The PDK used here is ASAP7 with modified .lib files: the timing, capacitance and power values were changed, while the .lef, .gds and wire RC files are unchanged. All results below are for the modified .lib, and differ from what the original PDK gives.

$ cat config.mk
export PLATFORM = asap7
export DESIGN_NAME = arcino_div_ctrl
export DESIGN_NICKNAME = d
export VERILOG_FILES = /design/src/rtl/arcino_div_ctrl.sv
export SDC_FILE = /design/constraint.sdc
export NUM_CORES = 1
export LEC_CHECK = 0
export ABC_AREA = 1
export BC_NLDM_LIB_FILES = /design/modified/asap7sc7p5t_AO_RVT_FF_nldm_211120.lib /design/modified/asap7sc7p5t_INVBUF_RVT_FF_nldm_220122.lib /design/modified/asap7sc7p5t_OA_RVT_FF_nldm_211120.lib /design/modified/asap7sc7p5t_SIMPLE_RVT_FF_nldm_211120.lib /design/modified/asap7sc7p5t_SEQ_RVT_FF_nldm_220123.lib
export BUFFER_PORTS_ARGS = -buffer_cell BUFx2_ASAP7_75t_R
export CAP_MARGIN = 10
export CORE_MARGIN = 0.75
export CORE_UTILIZATION = 36
export CORNER = BC
export DETAILED_ROUTE_END_ITERATION = 7
export GPL_TIMING_DRIVEN = 0
export PLACE_DENSITY = 0.66
export RECOVER_POWER = 50
export SKIP_LAST_GASP = 1
export SYNTH_ARGS = -nofsm -noshare
export SYNTH_HDL_FRONTEND = slang
export SYNTH_SLANG_ARGS = --single-unit
$ cat constraint.sdc
# times in ps, capacitances in fF
create_clock -name clk_i -period 330 [get_ports clk_i]
set_clock_uncertainty 20 [all_clocks]
set_input_delay 66 -clock clk_i [delete_from_list [all_inputs] [get_ports clk_i]]
set_output_delay 66 -clock clk_i [all_outputs]
set_load 2 [all_outputs]
$ cat src/rtl/arcino_div_ctrl.sv
// arcino_div_ctrl
// ---------------
// Sequencer for the RV32M divide/remainder group (DIV, DIVU, REM, REMU).
// One operation is accepted through a valid/ready handshake. Divide-by-zero
// and signed overflow finish in one cycle. Every other operation runs 32
// restoring radix-2 iterations and then one sign-correction cycle. The result
// is held until writeback accepts it.
//
// Ports:
//   clk_i        core clock, rising edge
//   rst_i        synchronous active-high reset
//   in_valid_i   operation request
//   in_ready_o   high while idle (combinational from state)
//   op_i         funct3[1:0]: 00 DIV, 01 DIVU, 10 REM, 11 REMU
//   op_a_i       dividend (rs1)
//   op_b_i       divisor (rs2)
//   kill_i       pipeline flush, aborts any in-flight or pending operation
//   out_valid_o  result available (registered)
//   out_ready_i  writeback accepts the result
//   result_o     quotient or remainder (registered)
//   busy_o       high whenever not idle
module arcino_div_ctrl (
  input  logic        clk_i,
  input  logic        rst_i,
  input  logic        in_valid_i,
  output logic        in_ready_o,
  input  logic [1:0]  op_i,
  input  logic [31:0] op_a_i,
  input  logic [31:0] op_b_i,
  input  logic        kill_i,
  output logic        out_valid_o,
  input  logic        out_ready_i,
  output logic [31:0] result_o,
  output logic        busy_o
);

  typedef enum logic [1:0] {
    ST_IDLE = 2'd0,
    ST_CALC = 2'd1,
    ST_FIX  = 2'd2,
    ST_DONE = 2'd3
  } state_t;

  state_t      state_reg,      state_next;
  logic [4:0]  cnt_reg,        cnt_next;
  logic [1:0]  op_reg,         op_next;
  logic        op_signed_reg,  op_signed_next;
  logic        a_neg_reg,      a_neg_next;
  logic        b_neg_reg,      b_neg_next;
  logic [31:0] quo_reg,        quo_next;
  logic [31:0] div_reg,        div_next;
  logic [32:0] rem_reg,        rem_next;
  logic [31:0] result_reg,     result_next;
  logic        out_valid_reg,  out_valid_next;

  // Decode of the incoming request
  logic        accept;
  logic        in_signed;
  logic        in_a_neg;
  logic        in_b_neg;
  logic [31:0] abs_a;
  logic [31:0] abs_b;
  logic        div_zero;
  logic        sgn_ovf;

  // Datapath of one restoring iteration
  logic [32:0] rem_shift;
  logic [32:0] diff;

  // Sign correction
  logic [31:0] quo_fixed;
  logic [31:0] rem_fixed;

  assign in_ready_o  = (state_reg == ST_IDLE);
  assign busy_o      = (state_reg != ST_IDLE);
  assign out_valid_o = out_valid_reg;
  assign result_o    = result_reg;

  assign accept    = in_valid_i & in_ready_o & ~kill_i;
  assign in_signed = ~op_i[0];
  assign in_a_neg  = in_signed & op_a_i[31];
  assign in_b_neg  = in_signed & op_b_i[31];
  // Two's complement of 0x80000000 is itself, which is the right unsigned magnitude
  assign abs_a     = in_a_neg ? (~op_a_i + 32'd1) : op_a_i;
  assign abs_b     = in_b_neg ? (~op_b_i + 32'd1) : op_b_i;
  assign div_zero  = (op_b_i == 32'd0);
  assign sgn_ovf   = in_signed & (op_a_i == 32'h8000_0000) & (op_b_i == 32'hFFFF_FFFF);

  // The partial remainder is always below the divisor, so its shifted value fits in 33 bits
  assign rem_shift = {rem_reg[31:0], quo_reg[31]};
  assign diff      = rem_shift - {1'b0, div_reg};

  assign quo_fixed = (op_signed_reg & (a_neg_reg ^ b_neg_reg)) ? (~quo_reg + 32'd1) : quo_reg;
  assign rem_fixed = (op_signed_reg & a_neg_reg) ? (~rem_reg[31:0] + 32'd1) : rem_reg[31:0];

  always_comb begin
    state_next     = state_reg;
    cnt_next       = cnt_reg;
    op_next        = op_reg;
    op_signed_next = op_signed_reg;
    a_neg_next     = a_neg_reg;
    b_neg_next     = b_neg_reg;
    quo_next       = quo_reg;
    div_next       = div_reg;
    rem_next       = rem_reg;
    result_next    = result_reg;
    out_valid_next = out_valid_reg;

    case (state_reg)
      ST_IDLE: begin
        if (accept) begin
          op_next        = op_i;
          op_signed_next = in_signed;
          a_neg_next     = in_a_neg;
          b_neg_next     = in_b_neg;
          if (div_zero) begin
            result_next    = op_i[1] ? op_a_i : 32'hFFFF_FFFF;
            out_valid_next = 1'b1;
            state_next     = ST_DONE;
          end else if (sgn_ovf) begin
            result_next    = op_i[1] ? 32'd0 : 32'h8000_0000;
            out_valid_next = 1'b1;
            state_next     = ST_DONE;
          end else begin
            quo_next   = abs_a;
            div_next   = abs_b;
            rem_next   = 33'd0;
            cnt_next   = 5'd0;
            state_next = ST_CALC;
          end
        end
      end

      ST_CALC: begin
        if (!diff[32]) begin
          rem_next = diff;
          quo_next = {quo_reg[30:0], 1'b1};
        end else begin
          rem_next = rem_shift;
          quo_next = {quo_reg[30:0], 1'b0};
        end
        if (cnt_reg == 5'd31) begin
          state_next = ST_FIX;
        end else begin
          cnt_next = cnt_reg + 5'd1;
        end
      end

      ST_FIX: begin
        result_next    = op_reg[1] ? rem_fixed : quo_fixed;
        out_valid_next = 1'b1;
        state_next     = ST_DONE;
      end

      ST_DONE: begin
        if (out_ready_i) begin
          out_valid_next = 1'b0;
          state_next     = ST_IDLE;
        end
      end

      default: begin
        state_next     = ST_IDLE;
        out_valid_next = 1'b0;
      end
    endcase

    // Flush overrides everything, including a pending writeback transfer
    if (kill_i) begin
      state_next     = ST_IDLE;
      out_valid_next = 1'b0;
    end
  end

  always_ff @(posedge clk_i) begin
    if (rst_i) begin
      state_reg     <= ST_IDLE;
      cnt_reg       <= 5'd0;
      op_reg        <= 2'd0;
      op_signed_reg <= 1'b0;
      a_neg_reg     <= 1'b0;
      b_neg_reg     <= 1'b0;
      quo_reg       <= 32'd0;
      div_reg       <= 32'd0;
      rem_reg       <= 33'd0;
      result_reg    <= 32'd0;
      out_valid_reg <= 1'b0;
    end else begin
      state_reg     <= state_next;
      cnt_reg       <= cnt_next;
      op_reg        <= op_next;
      op_signed_reg <= op_signed_next;
      a_neg_reg     <= a_neg_next;
      b_neg_reg     <= b_neg_next;
      quo_reg       <= quo_next;
      div_reg       <= div_next;
      rem_reg       <= rem_next;
      result_reg    <= result_next;
      out_valid_reg <= out_valid_next;
    end
  end

endmodule

$ cat asap7_excerpts/config.mk
# From asap7/config.mk (excerpt)
# A value set with ?= is a default, which the design's own settings replace.
export DONT_USE_CELLS          = *x1p*_ASAP7* *xp*_ASAP7*
export DONT_USE_CELLS          += SDF* ICG*
export PLACE_DENSITY ?= 0.60
export MIN_ROUTING_LAYER       ?= M2
export MIN_CLK_ROUTING_LAYER   ?= M4
export MAX_ROUTING_LAYER       ?= M7
$ cat asap7_excerpts/tech.lef
# From asap7/lef/asap7_tech_1x_201209.lef (excerpt)
LAYER M1
  TYPE ROUTING ;
  DIRECTION VERTICAL ;
  PITCH 0.036 ;
  WIDTH 0.018 ;
END M1
LAYER M2
  TYPE ROUTING ;
  DIRECTION HORIZONTAL ;
  WIDTH 0.018 ;
  PITCH 0.045 0.036 ;
END M2
LAYER M3
  TYPE ROUTING ;
  DIRECTION VERTICAL ;
  PITCH 0.036 ;
  WIDTH 0.018 ;
END M3
LAYER M4
  TYPE ROUTING ;
  DIRECTION HORIZONTAL ;
  PITCH 0.048 ;
  WIDTH 0.024 ;
END M4
LAYER M5
  TYPE ROUTING ;
  DIRECTION VERTICAL ;
  PITCH 0.048 ;
  WIDTH 0.024 ;
END M5
LAYER M6
  TYPE ROUTING ;
  DIRECTION HORIZONTAL ;
  PITCH 0.064 ;
  WIDTH 0.032 ;
END M6
LAYER M7
  TYPE ROUTING ;
  DIRECTION VERTICAL ;
  PITCH 0.064 ;
  WIDTH 0.032 ;
  TYPE ROUTING ;
  DIRECTION VERTICAL ;
END M7
# From asap7/lef/asap7sc7p5t_28_R_1x_220121a.lef (excerpt)
SITE asap7sc7p5t
  CLASS CORE ;
  SIZE 0.054 BY 0.270 ;
END asap7sc7p5t
$ cat asap7_excerpts/setRC.tcl
# From asap7/setRC.tcl (excerpt)
# Resistance in kohm and capacitance in fF, per um of wire. Final timing uses extracted values instead.
set_layer_rc -layer M2 -resistance 4.62311E-02 -capacitance 1.84542E-01
set_layer_rc -layer M3 -resistance 3.63251E-02 -capacitance 1.53955E-01
set_layer_rc -layer M4 -resistance 2.03083E-02 -capacitance 1.89434E-01
set_layer_rc -layer M5 -resistance 1.93005E-02 -capacitance 1.71593E-01
set_layer_rc -layer M6 -resistance 1.18619E-02 -capacitance 1.76146E-01
set_layer_rc -layer M7 -resistance 1.25311E-02 -capacitance 1.47030E-01
set_wire_rc -signal -resistance 3.23151E-02 -capacitance 1.73323E-01
set_wire_rc -clock -resistance 5.13971E-02 -capacitance 1.44549E-01
$ cat asap7_excerpts/modified/cells.lib
/* modified .lib: these are not the original PDK's values */
/* Excerpt of the modified library that the flow read. It holds, for a selection of cell families,
   the type with the most instances after synthesis (run 1). Some cells of the worst setup path
   after layout (run 1) are included. Delay tables are given for some arcs of that path, cut to the
   rows and columns near its slews and loads. Further tables are examples, with their first few
   index points only. All files have the units and conditions of the first. Everything else is left
   out. */
/* /design/modified/asap7sc7p5t_AO_RVT_FF_nldm_211120.lib (modified) */
library (asap7sc7p5t_AO_RVT_FF_nldm_211120) {
  delay_model : table_lookup;
  capacitive_load_unit (1,ff);
  leakage_power_unit : "1pW";
  time_unit : "1ps";
  voltage_unit : "1V";
  nom_voltage : 0.77;
  lu_table_template (delay_template_7x7_x1) {
    variable_1 : input_net_transition;
    variable_2 : total_output_net_capacitance;
  }
  cell (AOI21x1_ASAP7_75t_R) {
    area : 0.11664;
    leakage_power () {
      value : 58.9786;
    }
    pin (Y) {
      direction : output;
      function : "(!A1 * !B) + (!A2 * !B)";
      timing () {
        related_pin : "A2";
        timing_sense : negative_unate;
        timing_type : combinational;
        cell_rise (delay_template_7x7_x1) {
          index_1 ("10, 20, 40");
          index_2 ("0.36, 0.72, 1.44, 2.88, 5.76");
          values ( \
            "7.45493, 8.42444, 10.2363, 13.7864, 20.802", \
            "9.01913, 10.1611, 12.2545, 16.0924, 23.1773", \
            "11.2833, 12.6594, 15.1955, 19.6613, 27.5746" \
          );
        }
      }
    }
    pin (A1) {
      direction : input;
      capacitance : 1.30178;
    }
    pin (A2) {
      direction : input;
      capacitance : 1.14426;
    }
    pin (B) {
      direction : input;
      capacitance : 1.3037;
    }
  }
}
/* /design/modified/asap7sc7p5t_INVBUF_RVT_FF_nldm_220122.lib (modified) */
library (asap7sc7p5t_INVBUF_RVT_FF_nldm_211120) {
  lu_table_template (delay_template_7x7_x1) {
    variable_1 : input_net_transition;
    variable_2 : total_output_net_capacitance;
  }
  cell (BUFx12f_ASAP7_75t_R) {
    area : 0.26244;
    pin (Y) {
      direction : output;
      function : "A";
      timing () {
        related_pin : "A";
        timing_sense : positive_unate;
        timing_type : combinational;
        cell_fall (delay_template_7x7_x1) {
          index_1 ("20, 40, 80");
          index_2 ("11.52, 23.04");
          values ( \
            "28.1259, 32.5866", \
            "34.8452, 39.4536", \
            "44.2811, 49.1467" \
          );
        }
      }
    }
    pin (A) {
      direction : input;
      capacitance : 2.93998;
    }
  }
  cell (BUFx2_ASAP7_75t_R) {
    area : 0.0729;
    leakage_power () {
      value : 48.708;
    }
    pin (Y) {
      direction : output;
      function : "A";
    }
    pin (A) {
      direction : input;
      capacitance : 0.652057;
    }
  }
  cell (INVx1_ASAP7_75t_R) {
    area : 0.04374;
    leakage_power () {
      value : 20.8744;
    }
    pin (Y) {
      direction : output;
      function : "!A";
    }
    pin (A) {
      direction : input;
      capacitance : 0.799948;
    }
  }
  cell (INVx2_ASAP7_75t_R) {
    area : 0.05832;
    pin (Y) {
      direction : output;
      function : "!A";
      timing () {
        related_pin : "A";
        timing_sense : negative_unate;
        timing_type : combinational;
        cell_fall (delay_template_7x7_x1) {
          index_1 ("20, 40");
          index_2 ("2.88, 5.76, 11.52, 23.04");
          values ( \
            "8.66417, 12.4529, 18.4891, 30.2391", \
            "11.1125, 16.1712, 23.7464, 35.9508" \
          );
        }
      }
    }
    pin (A) {
      direction : input;
      capacitance : 1.54493;
    }
  }
}
/* /design/modified/asap7sc7p5t_OA_RVT_FF_nldm_211120.lib (modified) */
library (asap7sc7p5t_OA_RVT_FF_nldm_211120) {
  lu_table_template (delay_template_7x7_x1) {
    variable_1 : input_net_transition;
    variable_2 : total_output_net_capacitance;
  }
  power_lut_template (power_template_7x7_x1) {
    variable_1 : input_transition_time;
    variable_2 : total_output_net_capacitance;
  }
  cell (OAI21x1_ASAP7_75t_R) {
    area : 0.11664;
    leakage_power () {
      value : 61.355;
    }
    pin (Y) {
      direction : output;
      function : "(!A1 * !A2) + (!B)";
      timing () {
        related_pin : "A2";
        timing_sense : negative_unate;
        timing_type : combinational;
        cell_rise (delay_template_7x7_x1) {
          index_1 ("5, 10, 20");
          index_2 ("2.88, 5.76");
          values ( \
            "12.2705, 19.0891", \
            "13.4028, 20.2312", \
            "15.6322, 22.4942" \
          );
        }
      }
      internal_power () {
        related_pin : "B";
        when : "(!A1 * A2)";
        rise_power (power_template_7x7_x1) {
          index_1 ("5, 10");
          index_2 ("0.72, 1.44, 2.88");
          values ( \
            "0.443848, 0.45243, 0.464366", \
            "0.433566, 0.438744, 0.449687" \
          );
        }
      }
    }
    pin (A1) {
      direction : input;
      capacitance : 1.2516;
    }
    pin (A2) {
      direction : input;
      capacitance : 1.08971;
    }
    pin (B) {
      direction : input;
      capacitance : 1.39268;
    }
  }
}
/* /design/modified/asap7sc7p5t_SIMPLE_RVT_FF_nldm_211120.lib (modified) */
library (asap7sc7p5t_SIMPLE_RVT_FF_nldm_250407) {
  lu_table_template (delay_template_7x7) {
    variable_1 : input_net_transition;
    variable_2 : total_output_net_capacitance;
  }
  power_lut_template (power_template_7x7) {
    variable_1 : input_transition_time;
    variable_2 : total_output_net_capacitance;
  }
  cell (AND2x2_ASAP7_75t_R) {
    area : 0.08748;
    cell_leakage_power : 53.9198;
    leakage_power () {
      value : 53.9198;
    }
    pin (Y) {
      direction : output;
      function : "(A * B)";
      timing () {
        related_pin : "A";
        timing_sense : positive_unate;
        timing_type : combinational;
        cell_fall (delay_template_7x7) {
          index_1 ("10, 20, 40");
          index_2 ("1.44, 2.88");
          values ( \
            "13.8514, 15.7467", \
            "16.6452, 18.5414", \
            "21.0685, 23.0484" \
          );
        }
      }
    }
    pin (A) {
      direction : input;
      capacitance : 0.752151;
    }
    pin (B) {
      direction : input;
      capacitance : 0.767425;
    }
  }
  cell (FAx1_ASAP7_75t_R) {
    area : 0.20412;
    cell_leakage_power : 75.6236;
    leakage_power () {
      value : 75.6236;
    }
    pin (CON) {
      direction : output;
      function : "(!A * !B) + (!A * !CI) + (!B * !CI)";
      timing () {
        related_pin : "A";
        timing_sense : negative_unate;
        timing_type : combinational;
        cell_rise (delay_template_7x7) {
          index_1 ("5, 10");
          index_2 ("0.72, 1.44, 2.88");
          values ( \
            "20.6478, 26.2042, 37.195", \
            "22.6386, 28.2137, 39.2371" \
          );
        }
      }
    }
    pin (SN) {
      direction : output;
      function : "(A * B * !CI) + (A * !B * CI) + (!A * B * CI) + (!A * !B * !CI)";
    }
    pin (A) {
      direction : input;
      capacitance : 1.98198;
    }
    pin (B) {
      direction : input;
      capacitance : 2.17472;
    }
    pin (CI) {
      direction : input;
      capacitance : 1.60175;
    }
  }
  cell (NAND2x1_ASAP7_75t_R) {
    area : 0.08748;
    cell_leakage_power : 70.8321;
    leakage_power () {
      value : 70.8321;
    }
    pin (Y) {
      direction : output;
      function : "(!A) + (!B)";
      timing () {
        related_pin : "A";
        timing_sense : negative_unate;
        timing_type : combinational;
        cell_rise (delay_template_7x7) {
          index_1 ("5, 10");
          index_2 ("0.72, 1.44, 2.88");
          values ( \
            "11.8651, 14.9285, 20.8834", \
            "14.3728, 17.4545, 23.45" \
          );
        }
      }
    }
    pin (A) {
      direction : input;
      capacitance : 1.54294;
    }
    pin (B) {
      direction : input;
      capacitance : 1.54519;
    }
  }
  cell (NOR2x1_ASAP7_75t_R) {
    area : 0.08748;
    cell_leakage_power : 20.6428;
    leakage_power () {
      value : 20.6428;
    }
    pin (Y) {
      direction : output;
      function : "(!A * !B)";
      timing () {
        related_pin : "B";
        timing_sense : negative_unate;
        timing_type : combinational;
        cell_rise (delay_template_7x7) {
          index_1 ("20, 40");
          index_2 ("0.72, 1.44, 2.88");
          values ( \
            "9.57469, 12.4976, 17.1868", \
            "12.0618, 15.8611, 21.984" \
          );
        }
      }
      internal_power () {
        related_pin : "B";
        rise_power (power_template_7x7) {
          index_1 ("5, 10");
          index_2 ("0.72, 1.44, 2.88");
          values ( \
            "0.326355, 0.333897, 0.339963", \
            "0.31797, 0.324224, 0.332467" \
          );
        }
      }
    }
    pin (A) {
      direction : input;
      capacitance : 1.28554;
    }
    pin (B) {
      direction : input;
      capacitance : 1.30294;
    }
  }
  cell (OR4x1_ASAP7_75t_R) {
    area : 0.10206;
    cell_leakage_power : 34.828;
    leakage_power () {
      value : 34.828;
    }
    pin (Y) {
      direction : output;
      function : "(A) + (B) + (C) + (D)";
      timing () {
        related_pin : "A";
        timing_sense : positive_unate;
        timing_type : combinational;
        cell_rise (delay_template_7x7) {
          index_1 ("5, 10");
          index_2 ("0.72, 1.44");
          values ( \
            "11.3781, 13.7274", \
            "13.0038, 15.3559" \
          );
        }
      }
    }
    pin (A) {
      direction : input;
      capacitance : 0.716054;
    }
    pin (B) {
      direction : input;
      capacitance : 0.668873;
    }
    pin (C) {
      direction : input;
      capacitance : 0.667444;
    }
    pin (D) {
      direction : input;
      capacitance : 0.687183;
    }
  }
  cell (XOR2x2_ASAP7_75t_R) {
    area : 0.16038;
    cell_leakage_power : 93.0548;
    leakage_power () {
      value : 93.0548;
    }
    pin (Y) {
      direction : output;
      function : "(A * !B) + (!A * B)";
      timing () {
        related_pin : "B";
        timing_sense : non_unate;
        timing_type : combinational;
        cell_fall (delay_template_7x7) {
          index_1 ("20, 40");
          index_2 ("11.52, 23.04");
          values ( \
            "37.9206, 52.1894", \
            "42.1956, 56.49" \
          );
        }
      }
    }
    pin (A) {
      direction : input;
      capacitance : 1.33441;
    }
    pin (B) {
      direction : input;
      capacitance : 1.44953;
    }
  }
}
/* /design/modified/asap7sc7p5t_SEQ_RVT_FF_nldm_220123.lib (modified) */
library (asap7sc7p5t_SEQ_RVT_FF_nldm_220123) {
  lu_table_template (delay_template_7x7) {
    variable_1 : input_net_transition;
    variable_2 : total_output_net_capacitance;
  }
  power_lut_template (passive_power_template_7x1) {
    variable_1 : input_transition_time;
  }
  cell (DFFHQNx1_ASAP7_75t_R) {
    area : 0.2916;
    leakage_power () {
      value : 106.996;
    }
    pin (QN) {
      direction : output;
      function : "IQN";
      timing () {
        related_pin : "CLK";
        timing_sense : non_unate;
        timing_type : rising_edge;
        cell_rise (delay_template_7x7) {
          index_1 ("10, 20, 40");
          index_2 ("0.72, 1.44");
          values ( \
            "37.4475, 40.9365", \
            "40.1652, 43.6985", \
            "44.0934, 47.6331" \
          );
        }
      }
    }
    pin (CLK) {
      direction : input;
      capacitance : 0.704713;
      internal_power () {
        when : "(!D * !QN)";
        fall_power (passive_power_template_7x1) {
          index_1 ("5, 10, 20");
          values ( \
            "0.423364, 0.419947, 0.416905" \
          );
        }
      }
    }
    pin (D) {
      direction : input;
      capacitance : 0.838823;
    }
    ff (IQN,IQNN) {
      clocked_on : "CLK";
      next_state : "!D";
    }
  }
}
# results with the modified .lib
; ---- Word level (Yosys, flattened, before mapping)
; Cells that the tools add are included.
[word_totals]
register_bits = 141
out_inout_bits = 35
inputBits = 71
wordCells = 98
[classes]
n_eq_ne = 13
n_addsub = 6
n_reduce_logical = 14
mux = 37
bitwise_logic = 17
[op_table]
columns = cell, count
row1 = $mux W32, 17
row2 = $pmux W32 S2, 3
row3 = $add A32 B1 Y32 const B, 4
row4 = $not A32 Y32, 4
row5 = $eq A32 B32 Y1 const B, 2
row6 = $sub A33 B32 Y33, 1
row7 = $logic_not A32 Y1, 1
row8 = $mux W5, 4
row9 = $reduce_and A4 Y1, 3
row10 = $mux W2, 5
row11 = $ne A2 B2 Y1 const B, 5
row12 = $pmux W5 S2, 1
row13 = $and A1 B1 Y1, 8
row14 = $pmux W2 S4, 1
row15 = $reduce_and A3 Y1, 2
row16 = $reduce_bool A2 Y1, 3
row17 = $add A5 B1 Y5 const B, 1
row18 = $eq A5 B5 Y1 const B, 1
row19 = $mux W1, 5
row20 = $reduce_and A5 Y1, 1
row21 = $eq A2 B2 Y1 const B, 2
row22 = $not A1 Y1, 4
row23 = $ne A3 B1 Y1 const B, 1
row24 = $pmux W1 S3, 1
row25 = other kinds (7), 7

; ---- Depth between registers and ports, before layout
; Gate-level depths: netlist (run 1).
[depth]
word_depth = 7
ltp_mapped = 15
depth_no_buf = 15

; ---- Worst setup path after synthesis (run 1)
; No wires, ideal clock.
[synth_timing]
path_type = register to register
start = register quo_reg[31]
end = register rem_reg[31]
path_stages_with_launch = 16
arrival_ps = 307.2
path_buffers = 1
setup_slack_ps = -13.0
setup_ps = 15.9
cell_sequence = DFFHQNx1 -> INVx1 -> NOR2x1 -> INVx1 -> FAx1 -> INVx1 -> OAI21x1 -> AOI21x1 -> AOI21x1 -> OAI21x1 -> AOI21x1 -> XOR2x2 -> BUFx4f -> OAI21x1 -> OAI21x1 -> AND2x2
[synth_between]
elab_chain_cells = 3
[synth_rtl]
columns = element, line_no
row1 = "start, declared", 50  ; logic [31:0] quo_reg, quo_next;
row2 = "start signal, assigned", 195  ; quo_reg <= quo_next;
row3 = $sub A33 B32 Y33, 91  ; assign diff = rem_shift - {1'b0, div_reg};
row4 = $mux W32, 135  ; if (!diff[32]) begin
row5 = $pmux W32 S2, 109  ; case (state_reg)
row6 = "end signal, assigned", 197  ; rem_reg <= rem_next;
row7 = "end, declared", 52  ; logic [32:0] rem_reg, rem_next;
; Every way passes these cells.
; A chain may end at the register's enable or synchronous reset.

; ---- Final worst setup path (run 1)
[layout_timing]
start = register rem_reg[9]
end = register rem_reg[21]
[layout_between]
elab_chain_cells = 3
[layout_rtl]
columns = element, line_no
row1 = $sub A33 B32 Y33, 91
row2 = $mux W32, 135
row3 = $pmux W32 S2, 109
; Every way passes these cells.

; ---- Cells and area after synthesis (run 1), for the excerpt's cell types
[synth_cell_usage]
columns = cell, count, total_area_um2
row1 = INVx1, 305, 13.341
row2 = OAI21x1, 278, 32.426
row3 = NOR2x1, 271, 23.707
row4 = AOI21x1, 194, 22.628
row5 = AND2x2, 174, 15.222
row6 = DFFHQNx1, 140, 40.824
row7 = BUFx2, 77, 5.613
row8 = XOR2x2, 62, 9.944
row9 = NAND2x1, 20, 1.750
row10 = OR4x1, 2, 0.204
row11 = INVx2, 2, 0.117
row12 = BUFx12f, 1, 0.262
row13 = FAx1, 1, 0.204
row14 = other types (23), 521, 53.334
row15 = all cells, 2048, 219.575

; ---- Cell delays on the worst setup path of the routed design (run 1)
; Extracted parasitics: loads include the wires, and delays are computed at the effective capacitance, not at the whole load.
[layout_launch]
path_type = register to register
launch_clk_at_ps = 102.1
[layout_arcs]
columns = cell, arc, edges, wire_delay_in_ps, input_transition_ps, fanout, output_load_fF, cell_delay_ps, out_arrival_ps
row1 = DFFHQNx1, CLK -> QN, rise -> rise, 0.0, 18.9, 1, 0.80, 40.2, 142.4
row2 = BUFx3, A -> Y, rise -> rise, 0.0, 13.6, 7, 10.02, 33.2, 175.7
row3 = INVx2, A -> Y, rise -> fall, 2.3, 37.3, 5, 7.44, 17.0, 194.9
row4 = AND2x2, A -> Y, fall -> fall, 0.6, 25.1, 2, 2.50, 19.1, 214.7
row5 = OAI21x1, A2 -> Y, fall -> rise, 0.1, 9.3, 2, 3.15, 13.8, 228.5
row6 = OAI21x1, B -> Y, rise -> fall, 0.3, 22.3, 2, 2.48, 13.6, 242.4
row7 = AOI21x1, A2 -> Y, fall -> rise, 0.4, 17.4, 1, 1.50, 11.8, 254.7
row8 = OAI21x1, B -> Y, rise -> fall, 0.1, 16.2, 2, 3.18, 13.5, 268.2
row9 = AOI21x1, A2 -> Y, fall -> rise, 0.8, 19.4, 2, 3.14, 16.4, 285.5
row10 = XOR2x2, B -> Y, rise -> fall, 0.5, 23.8, 8, 15.67, 41.7, 327.7
row11 = BUFx12f, A -> Y, fall -> fall, 4.1, 50.5, 5, 14.71, 35.6, 367.4
row12 = NOR2x1, B -> Y, fall -> rise, 5.6, 27.1, 1, 1.30, 13.0, 386.1
row13 = OAI21x1, A1 -> Y, rise -> fall, 0.1, 16.6, 1, 1.21, 7.8, 394.0
row14 = AOI21x1, A2 -> Y, fall -> rise, 0.1, 21.7, 1, 0.96, 11.1, 405.1
[layout_path_end]
arrival_ps = 405.2
required_time_ps = 392.6
setup_slack_ps = -12.6

# results with the modified .lib
==> results of run 1 <==
[logic make-up (layout without fill, tap and decap cells)]
| family | count (synthesis) | in the layout |
|---|---|---|
| AOI/OAI and AO/OA | 785 | 785 |
| and+or+nand+nor | 615 | 615 |
| buffers and inverters | 430 | 697 |
| DFF | 140 | 140 |
| xor gates and xnor gates | 77 | 77 |
| adders and majority gates | 1 | 1 |
[repair_timing]
item                                    CTS  global route
hold buffers                            104             1
pin swaps                                14            24
gates cloned                              3             0
endpoints found under the setup margin   34            33
gates resized for setup                  26            60
endpoints found under the hold margin    93             1
setup buffers                            13            19
[power groups by stage]
| stage | registers (mW) | logic (mW) | clock network [mW] |
|---|---|---|---|
| final | 0.458 | 1.19 | 0.748 |
| after global routing | 0.460 | 1.24 | 0.778 |
| after CTS | 0.450 | 1.17 | 0.755 |
| after detailed placement | 0.460 | 1.12 | 0 |
| after global placement | 0.460 | 1.11 | 0 |
| after floorplan | 0.452 | 0.972 | 0 |
[layout by cell type (no fill, tap or decap), types with 6 or more instances in the layout]
master and instances:
INVx1 291, BUFx2 285, OAI21x1 278, NOR2x1 244, AOI21x1 194, AO21x1 180
AND2x2 173, DFFHQNx1 121, AND3x1 101, XOR2x2 62, OA21x2 57, BUFx3 44
OAI22x1 37, AND4x1 36, NOR2x2 30, BUFx6f 21, NAND2x1 20, BUFx16f 19
DFFHQNx2 19, XNOR2x2 15, INVx2 14, AO22x1 11, AO32x1 7, AOI22x1 7
BUFx4f 6, OA211x2 6
[final timing paths]
path                                   end  slack (ps)  cells after the start
setup / recovery  rem_reg[21]$_SDFFE_PP0P_         -13                     13
setup reg to reg  rem_reg[21]$_SDFFE_PP0P_         -13                     13
hold reg to reg   out_valid_o$_SDFFE_PP0P_          20                      1
hold / removal     quo_reg[5]$_SDFFE_PP0P_           4                      5
[cell type report]
class / count / area [µm²] / share of cell area, %
buffer: 115 / 11.0 / 4.35
tap: 182 / 5.31 / 2.10
sequential: 140 / 41.1 / 16.2
clock inverter: 7 / 0.700 / 0.276
inverter: 307 / 13.7 / 5.41
timing repair buffer: 244 / 18.4 / 7.27
multi-input combinational: 1478 / 156 / 61.7
clock buffer: 24 / 6.77 / 2.67
[worst reg2reg max path: stages, from the launching register on]
cell,delay (ps)
DFFHQNx1,40
BUFx3,33
INVx2,19
AND2x2,20
OAI21x1,14
OAI21x1,14
AOI21x1,12
OAI21x1,14
AOI21x1,17
XOR2x2,42
BUFx12f,40
NOR2x1,19
OAI21x1,8
AOI21x1,11
[routing by layer]
| layer | vias up | routed length [µm] |
|---|---|---|
| M1 | 7287 | - |
| M2 | 10300 | 2320 |
| M3 | 1241 | 3070 |
| M4 | 144 | 820 |
| M5 | 4 | 119 |
| M6 | 0 | 4 |
| M7 | - | 0 |
==> key figures, run 1 <==
Final layout
  • Final core utilization: between 40% and 50%
  • Share of cells above drive strength 1: 33.6%
  • Non-Filler Instances: ~2500
  • Post-route cell area: 253 µm²
  • Post-layout net count: 2375
  • Fillers: a little over 3000
  • Synthesis-to-finish area growth: 15.3%
  • Diodes inserted: 0

Status
  • Outcome: complete, but fails checks
  • Violated checks: negative setup slack

Critical path
  • Crit-path cells: BUFx3 -> INVx2 -> AND2x2 -> OAI21x1 -> OAI21x1 -> AOI21x1 -> OAI21x1 -> AOI21x1 -> XOR2x2 -> BUFx12f -> NOR2x1 -> OAI21x1 -> AOI21x1
  • Crit-path max FO: 8
  • Capturing element type of the critical path: flop
  • R2r startpoint: rem_reg[9]$_SDFFE_PP0P_
  • Buffers & Inverters on Critical Path: 3
  • Setup crit start: rem_reg[9]$_SDFFE_PP0P_
  • Crit-path slowest cell: XOR2x2
  • Critical Path Source Type: flop
  • WS Path Type: reg2reg
  • Most used cell, CP: OAI21x1
  • Crit-path leading delay family: compound AO/OA/AOI/OAI gates
  • Arrival time worst endpoint: between 400 and 500 ps
  • Crit path required time: 393 ps
  • CP max stage delay: 42 ps

Timing
  • Final Max Tran Viols: 0
  • Period utilisation layout: 104%
  • Slew headroom: 66.5%
  • Slew @ Worst Pin: 107 ps
  • Hold Violations, Final: 0
  • RSZ-0062 raised after global routing: true
  • Hold WS: 4.49 ps
  • Setup tns final: -254 ps
  • Setup WS post-layout: -12.6 ps
  • F_max: approximately 3000 MHz
  • Final setup vio count: 44
  • Min Tclk post-route: 343 ps

Pwr
  • Power Internal: 1.17 mW
  • PnR Total Power: around 2.4 mW
  • Leak: 108 nW
  • Clock share of power: 31.2%
  • Sequential Power Share: between 10% and 20%
  • Sw Share: 51.3%
  • Pwr Density: ~9500 mW/mm²
  • Switch Pwr: 1.23 mW
  • Peak supply drop: 4.75 mV
  • Logic gate share of total power: 49.7%

CTS
  • Total CTS buffers: 17
  • Clock-pin slew on the worst setup and hold paths: about 19 ps
  • Worst-skew pair later-pin latency: around 110 ps
  • Clk sinks: 140
  • H-tree levels: 4
  • CTS max path bufs: 2
  • CTS tree: done
  • CTS root buffer: BUFx8

Synthesis
  • Mean post-synth cell area: 0.107 µm²
  • Largest family of logic cells by synthesized area: compound AO/OA/AOI/OAI gates
  • Syn Inst Count: around 2000
  • Cell accounting for the most synthesized area: DFFHQNx1
  • Synth top area share: 18.6%
  • Ranking of synthesized cells by area: DFFHQNx1 19%, OAI21x1 15%, NOR2x1 11%
  • XOR/XNOR Fraction of Synth Area: 5.62%
  • Top_reg_cell synth: DFFHQNx1
  • Post-synthesis simple-gate area fraction: 25.0%
  • Top cells by count, synth: 305 x INVx1, 278 x OAI21x1, 271 x NOR2x1
  • Async SR Flop Fraction: 0%
  • Mapped Nets: 2120
  • Ys Warns: 1
  • Compound-Gate Fraction of Synth Area: 39.8%
  • Sequential element share of the synthesized area: 18.6%
  • Adder-Cell Fraction of Synth Area: less than 1%
  • Most numerous cell in the Yosys netlist: INVx1
  • Mapped cell area: between 200 and 250 µm²
  • Distinct cells, synth: 36
  • #FFs+latches synth: 140

Routing
  • Drt initial violations: 387
  • Drt wl/cell: 2.54 µm
  • # DRC: 0
  • Vias post-DR: approximately 19000
  • TritonRoute pass-1 iters: 6
  • Total routed wirelength: 6340 µm
  • Via density: 7.61
  • Antenna Nets Post-Route: 0

GRT
  • M3 Track Usage GR: 22.8%
  • Busiest layer in global routing: M2
  • GR Overflow Total: 0
  • Largest net degree at the start of global routing: 17
  • Total track usage: 11.3%
  • Global-route wire length before repair: 9410 µm
  • Vias in the first global route: 17300
  • Global Route M4 Usage: 3.48%
  • M2 Use GR: 26.1%

Floorplan
  • Die Wd: 26.2 µm
  • Total Die Area: 686 µm²
  • Die Ht: 26.2 µm
  • Initial core utilization: around 36%
  • Core Rows: 91
  • Core area: 606 µm²
  • Top Ports: roughly 110

Placed design
  • Area post-placement: 233 µm²
  • DP Cell Count: approximately 2300
  • HPWL Detailed: 5200 µm
  • Port buffer count: 104
  • Dpl ws: -61.4 ps
  • GP Congestion: 0.642

Flow run
  • Number of max-cap violations: 0

Min path
  • Hold Startpoint: op_a_i[5]
  • Worst Hold Class: in2reg
No activity file was read; power rests on OpenSTA's default activity.
==> run 2, diff against run 1 <==
--- a/config.mk
+++ b/config.mk
@@ -10,4 +10,5 @@
 export BUFFER_PORTS_ARGS = -buffer_cell BUFx2_ASAP7_75t_R
 export CAP_MARGIN = 10
+export CORE_ASPECT_RATIO = 0.8
 export CORE_MARGIN = 0.75
 export CORE_UTILIZATION = 36
==> constraint.sdc (replaced) <==
# times in ps, capacitances in fF
create_clock -name clk_i -period 330 [get_ports clk_i]
set_clock_uncertainty 20 [all_clocks]
set_input_delay 33 -clock clk_i [delete_from_list [all_inputs] [get_ports clk_i]]
set_output_delay 33 -clock clk_i [all_outputs]
set_load 2 [all_outputs]
# results with the modified .lib
==> key figures, run 2 (same netlist as run 1, synthesis figures left out) <==
Routing
  • Total routed wirelength: 6630 µm
  • # DRC: 0
  • Antenna Nets Post-Route: 0
  • Via density: roughly 7.5
  • Drt wl/cell: 2.50 µm
  • Vias post-DR: 19900
  • Drt initial violations: 342
  • TritonRoute pass-1 iters: 4

Critical path
  • Capturing element type of the critical path: flop
  • Setup crit start: div_reg[23]$_SDFFE_PP0P_
  • Critical Path Source Type: flop
  • Setup crit end: rem_reg[20]$_SDFFE_PP0P_
  • FF-to-FF setup slack: -20 ps
  • Crit path required time: 398 ps
  • Arrival time worst endpoint: around 420 ps
  • Crit-path max FO: 6
  • Reg2Reg Depth: 11
  • Reg2reg end: rem_reg[20]$_SDFFE_PP0P_
  • R2r startpoint: div_reg[23]$_SDFFE_PP0P_
  • WS Path Type: reg2reg

CTS
  • Total CTS buffers: 17
  • CTS root buffer: BUFx8
  • H-tree levels: 4
  • Clk sinks: between 100 and 150
  • Worst-skew pair later-pin latency: between 100 and 150 ps
  • CTS max path bufs: 2
  • CTS tree: done
  • Clock-pin slew on the worst setup and hold paths: 19 ps

GRT
  • M3 Track Usage GR: between 20% and 30%
  • GR Overflow Total: 0
  • Busiest layer in global routing: M2
  • Global Route M4 Usage: 5.03%
  • Global-route wire length before repair: 9830 µm
  • Total track usage: 11.5%
  • Largest net degree at the start of global routing: 17
  • Vias in the first global route: 17900
  • M2 Use GR: 28.4%

Min path
  • Worst Hold Class: in2reg
  • Hold path cells: 8

Timing
  • Hold Violations, Final: 0
  • Hold WS: between 3 and 4 ps
  • Final Max Tran Viols: 0
  • Final setup vio count: 34
  • Slew headroom: 67.8%
  • Min Tclk post-route: 350 ps
  • F_max: 2860 MHz
  • Slew @ Worst Pin: 103 ps
  • RSZ-0062 raised after global routing: true
  • Period utilisation layout: 106%
  • Setup WS post-layout: -19.6 ps
  • Setup tns final: -486 ps

Floorplan
  • Die Wd: roughly 29 µm
  • Core area: 603 µm²
  • Top Ports: between 100 and 150
  • Total Die Area: just under 700 µm²
  • Core Rows: 81
  • Initial core utilization: 36.4%
  • Die Ht: 23.6 µm

Final layout
  • Most common cell after layout, fill and taps aside: BUFx2
  • Area of the multi-input gates: 156 µm²
  • Commonest cells after routing, fill and taps aside: 429 x BUFx2, 296 x INVx1, 278 x OAI21x1, 252 x NOR2x1, 194 x AOI21x1
  • Register area: 40.9 µm²
  • Diodes inserted: 0
  • Synthesis-to-finish area growth: 19.9%
  • Share of cells above drive strength 1: 36.2%
  • Final core utilization: 43.6%
  • Fillers: 2976
  • Post-layout net count: 2511
  • Post-route cell area: approximately 260 µm²

Pwr
  • Pwr Density: 9270 mW/mm²
  • PnR Total Power: 2.44 mW
  • Peak supply drop: ~6.9 mV
  • Leak: 110 nW

Placed design
  • HPWL Detailed: 5330 µm
  • GP Congestion: 0.648
  • Port buffer count: 104
  • Area post-placement: around 230 µm²

Status
  • Outcome: complete, but fails checks
  • Violated checks: negative setup slack

Flow run
  • Number of max-cap violations: 0
## run 2: cell count changes in the layout (fill, tap and decap cells not counted), moves of 3 or more
cell          change
BUFx2           +144
DFFHQNx1         +14
DFFHQNx2         -14
NOR2x1            +8
NOR2x2            -8
BUFx6f            -7
BUFx3             -5
INVx1             +5
BUFx4f            +3
CKINVDCx5p33      +3
INVx2             -3
## run 2: worst min path at each step
stage | slack (ps) | endpoint | start
6_report | 4 | div_reg[2]$_SDFFE_PP0P_ | op_b_i[0]
5_1_grt | 4 | div_reg[2]$_SDFFE_PP0P_ | op_b_i[0]
4_1_cts | 0.1 | rem_reg[4]$_SDFFE_PP0P_ | rst_i
3_5_place_dp | 19 | out_valid_o$_SDFFE_PP0P_ | out_valid_o$_SDFFE_PP0P_
3_3_place_gp | 19 | out_valid_o$_SDFFE_PP0P_ | out_valid_o$_SDFFE_PP0P_
2_1_floorplan | 18 | out_valid_o$_SDFFE_PP0P_ | out_valid_o$_SDFFE_PP0P_
## run 2: report_power, final
| part | internal (mW) | total, mW | switching (mW) |
|---|---|---|---|
| clock | 0.336 | 0.759 | 0.423 |
| combinational | 0.438 | 1.23 | 0.790 |
| sequential | 0.397 | 0.455 | 0.0574 |
| total | 1.17 | 2.44 | 1.27 |
## run 2: stage by stage
step,setup slack (ps),instances
3_3_place_gp,-44.4,2355
5_1_grt,-22.7,2655
6_report,-19.6,2655
4_1_cts,-19.2,2654
3_5_place_dp,-45.9,2355
2_1_floorplan,-4.31,2048
## run 2: cell type report
cell class | count | share of cell area [%]
multi-input cells | 1479 | 59.2
flip-flops and latches | 140 | 15.5
repair buffers | 376 | 10.5
inverters | 307 | 5.16
plain buffers | 118 | 4.19
clock buffers | 22 | 2.41
well taps | 203 | 2.25
clock inverters | 10 | 0.709
## run 2: routing by layer
layer	routed length [µm]	up-vias	part of all wire, %
M1	-	7560	-
M2	2540	10700	38
M3	2900	1500	44
M4	1100	128	17
M5	97	2	1.5
M6	1	0	0.015
M7	0	-	0
## run 2: critical path, stage by stage, from the launching register on
cell	delay [ps]
DFFHQNx1	68
XOR2x2	43
NOR2x1	11
AND2x2	17
AND2x2	16
AND2x2	14
AOI21x1	15
XOR2x2	48
BUFx12f	35
NOR2x2	9
OAI21x1	9
AND2x2	13
## run 2: what timing repair did
item / 4_1_cts / 5_1_grt
hold buffers: 256 / 0
gates resized for setup: 17 / 29
hold endpoints to repair: 126 / 0
gates cloned: 4 / 0
endpoints found under the setup margin: 34 / 54
setup buffers: 10 / 4
pin swaps: 15 / 13
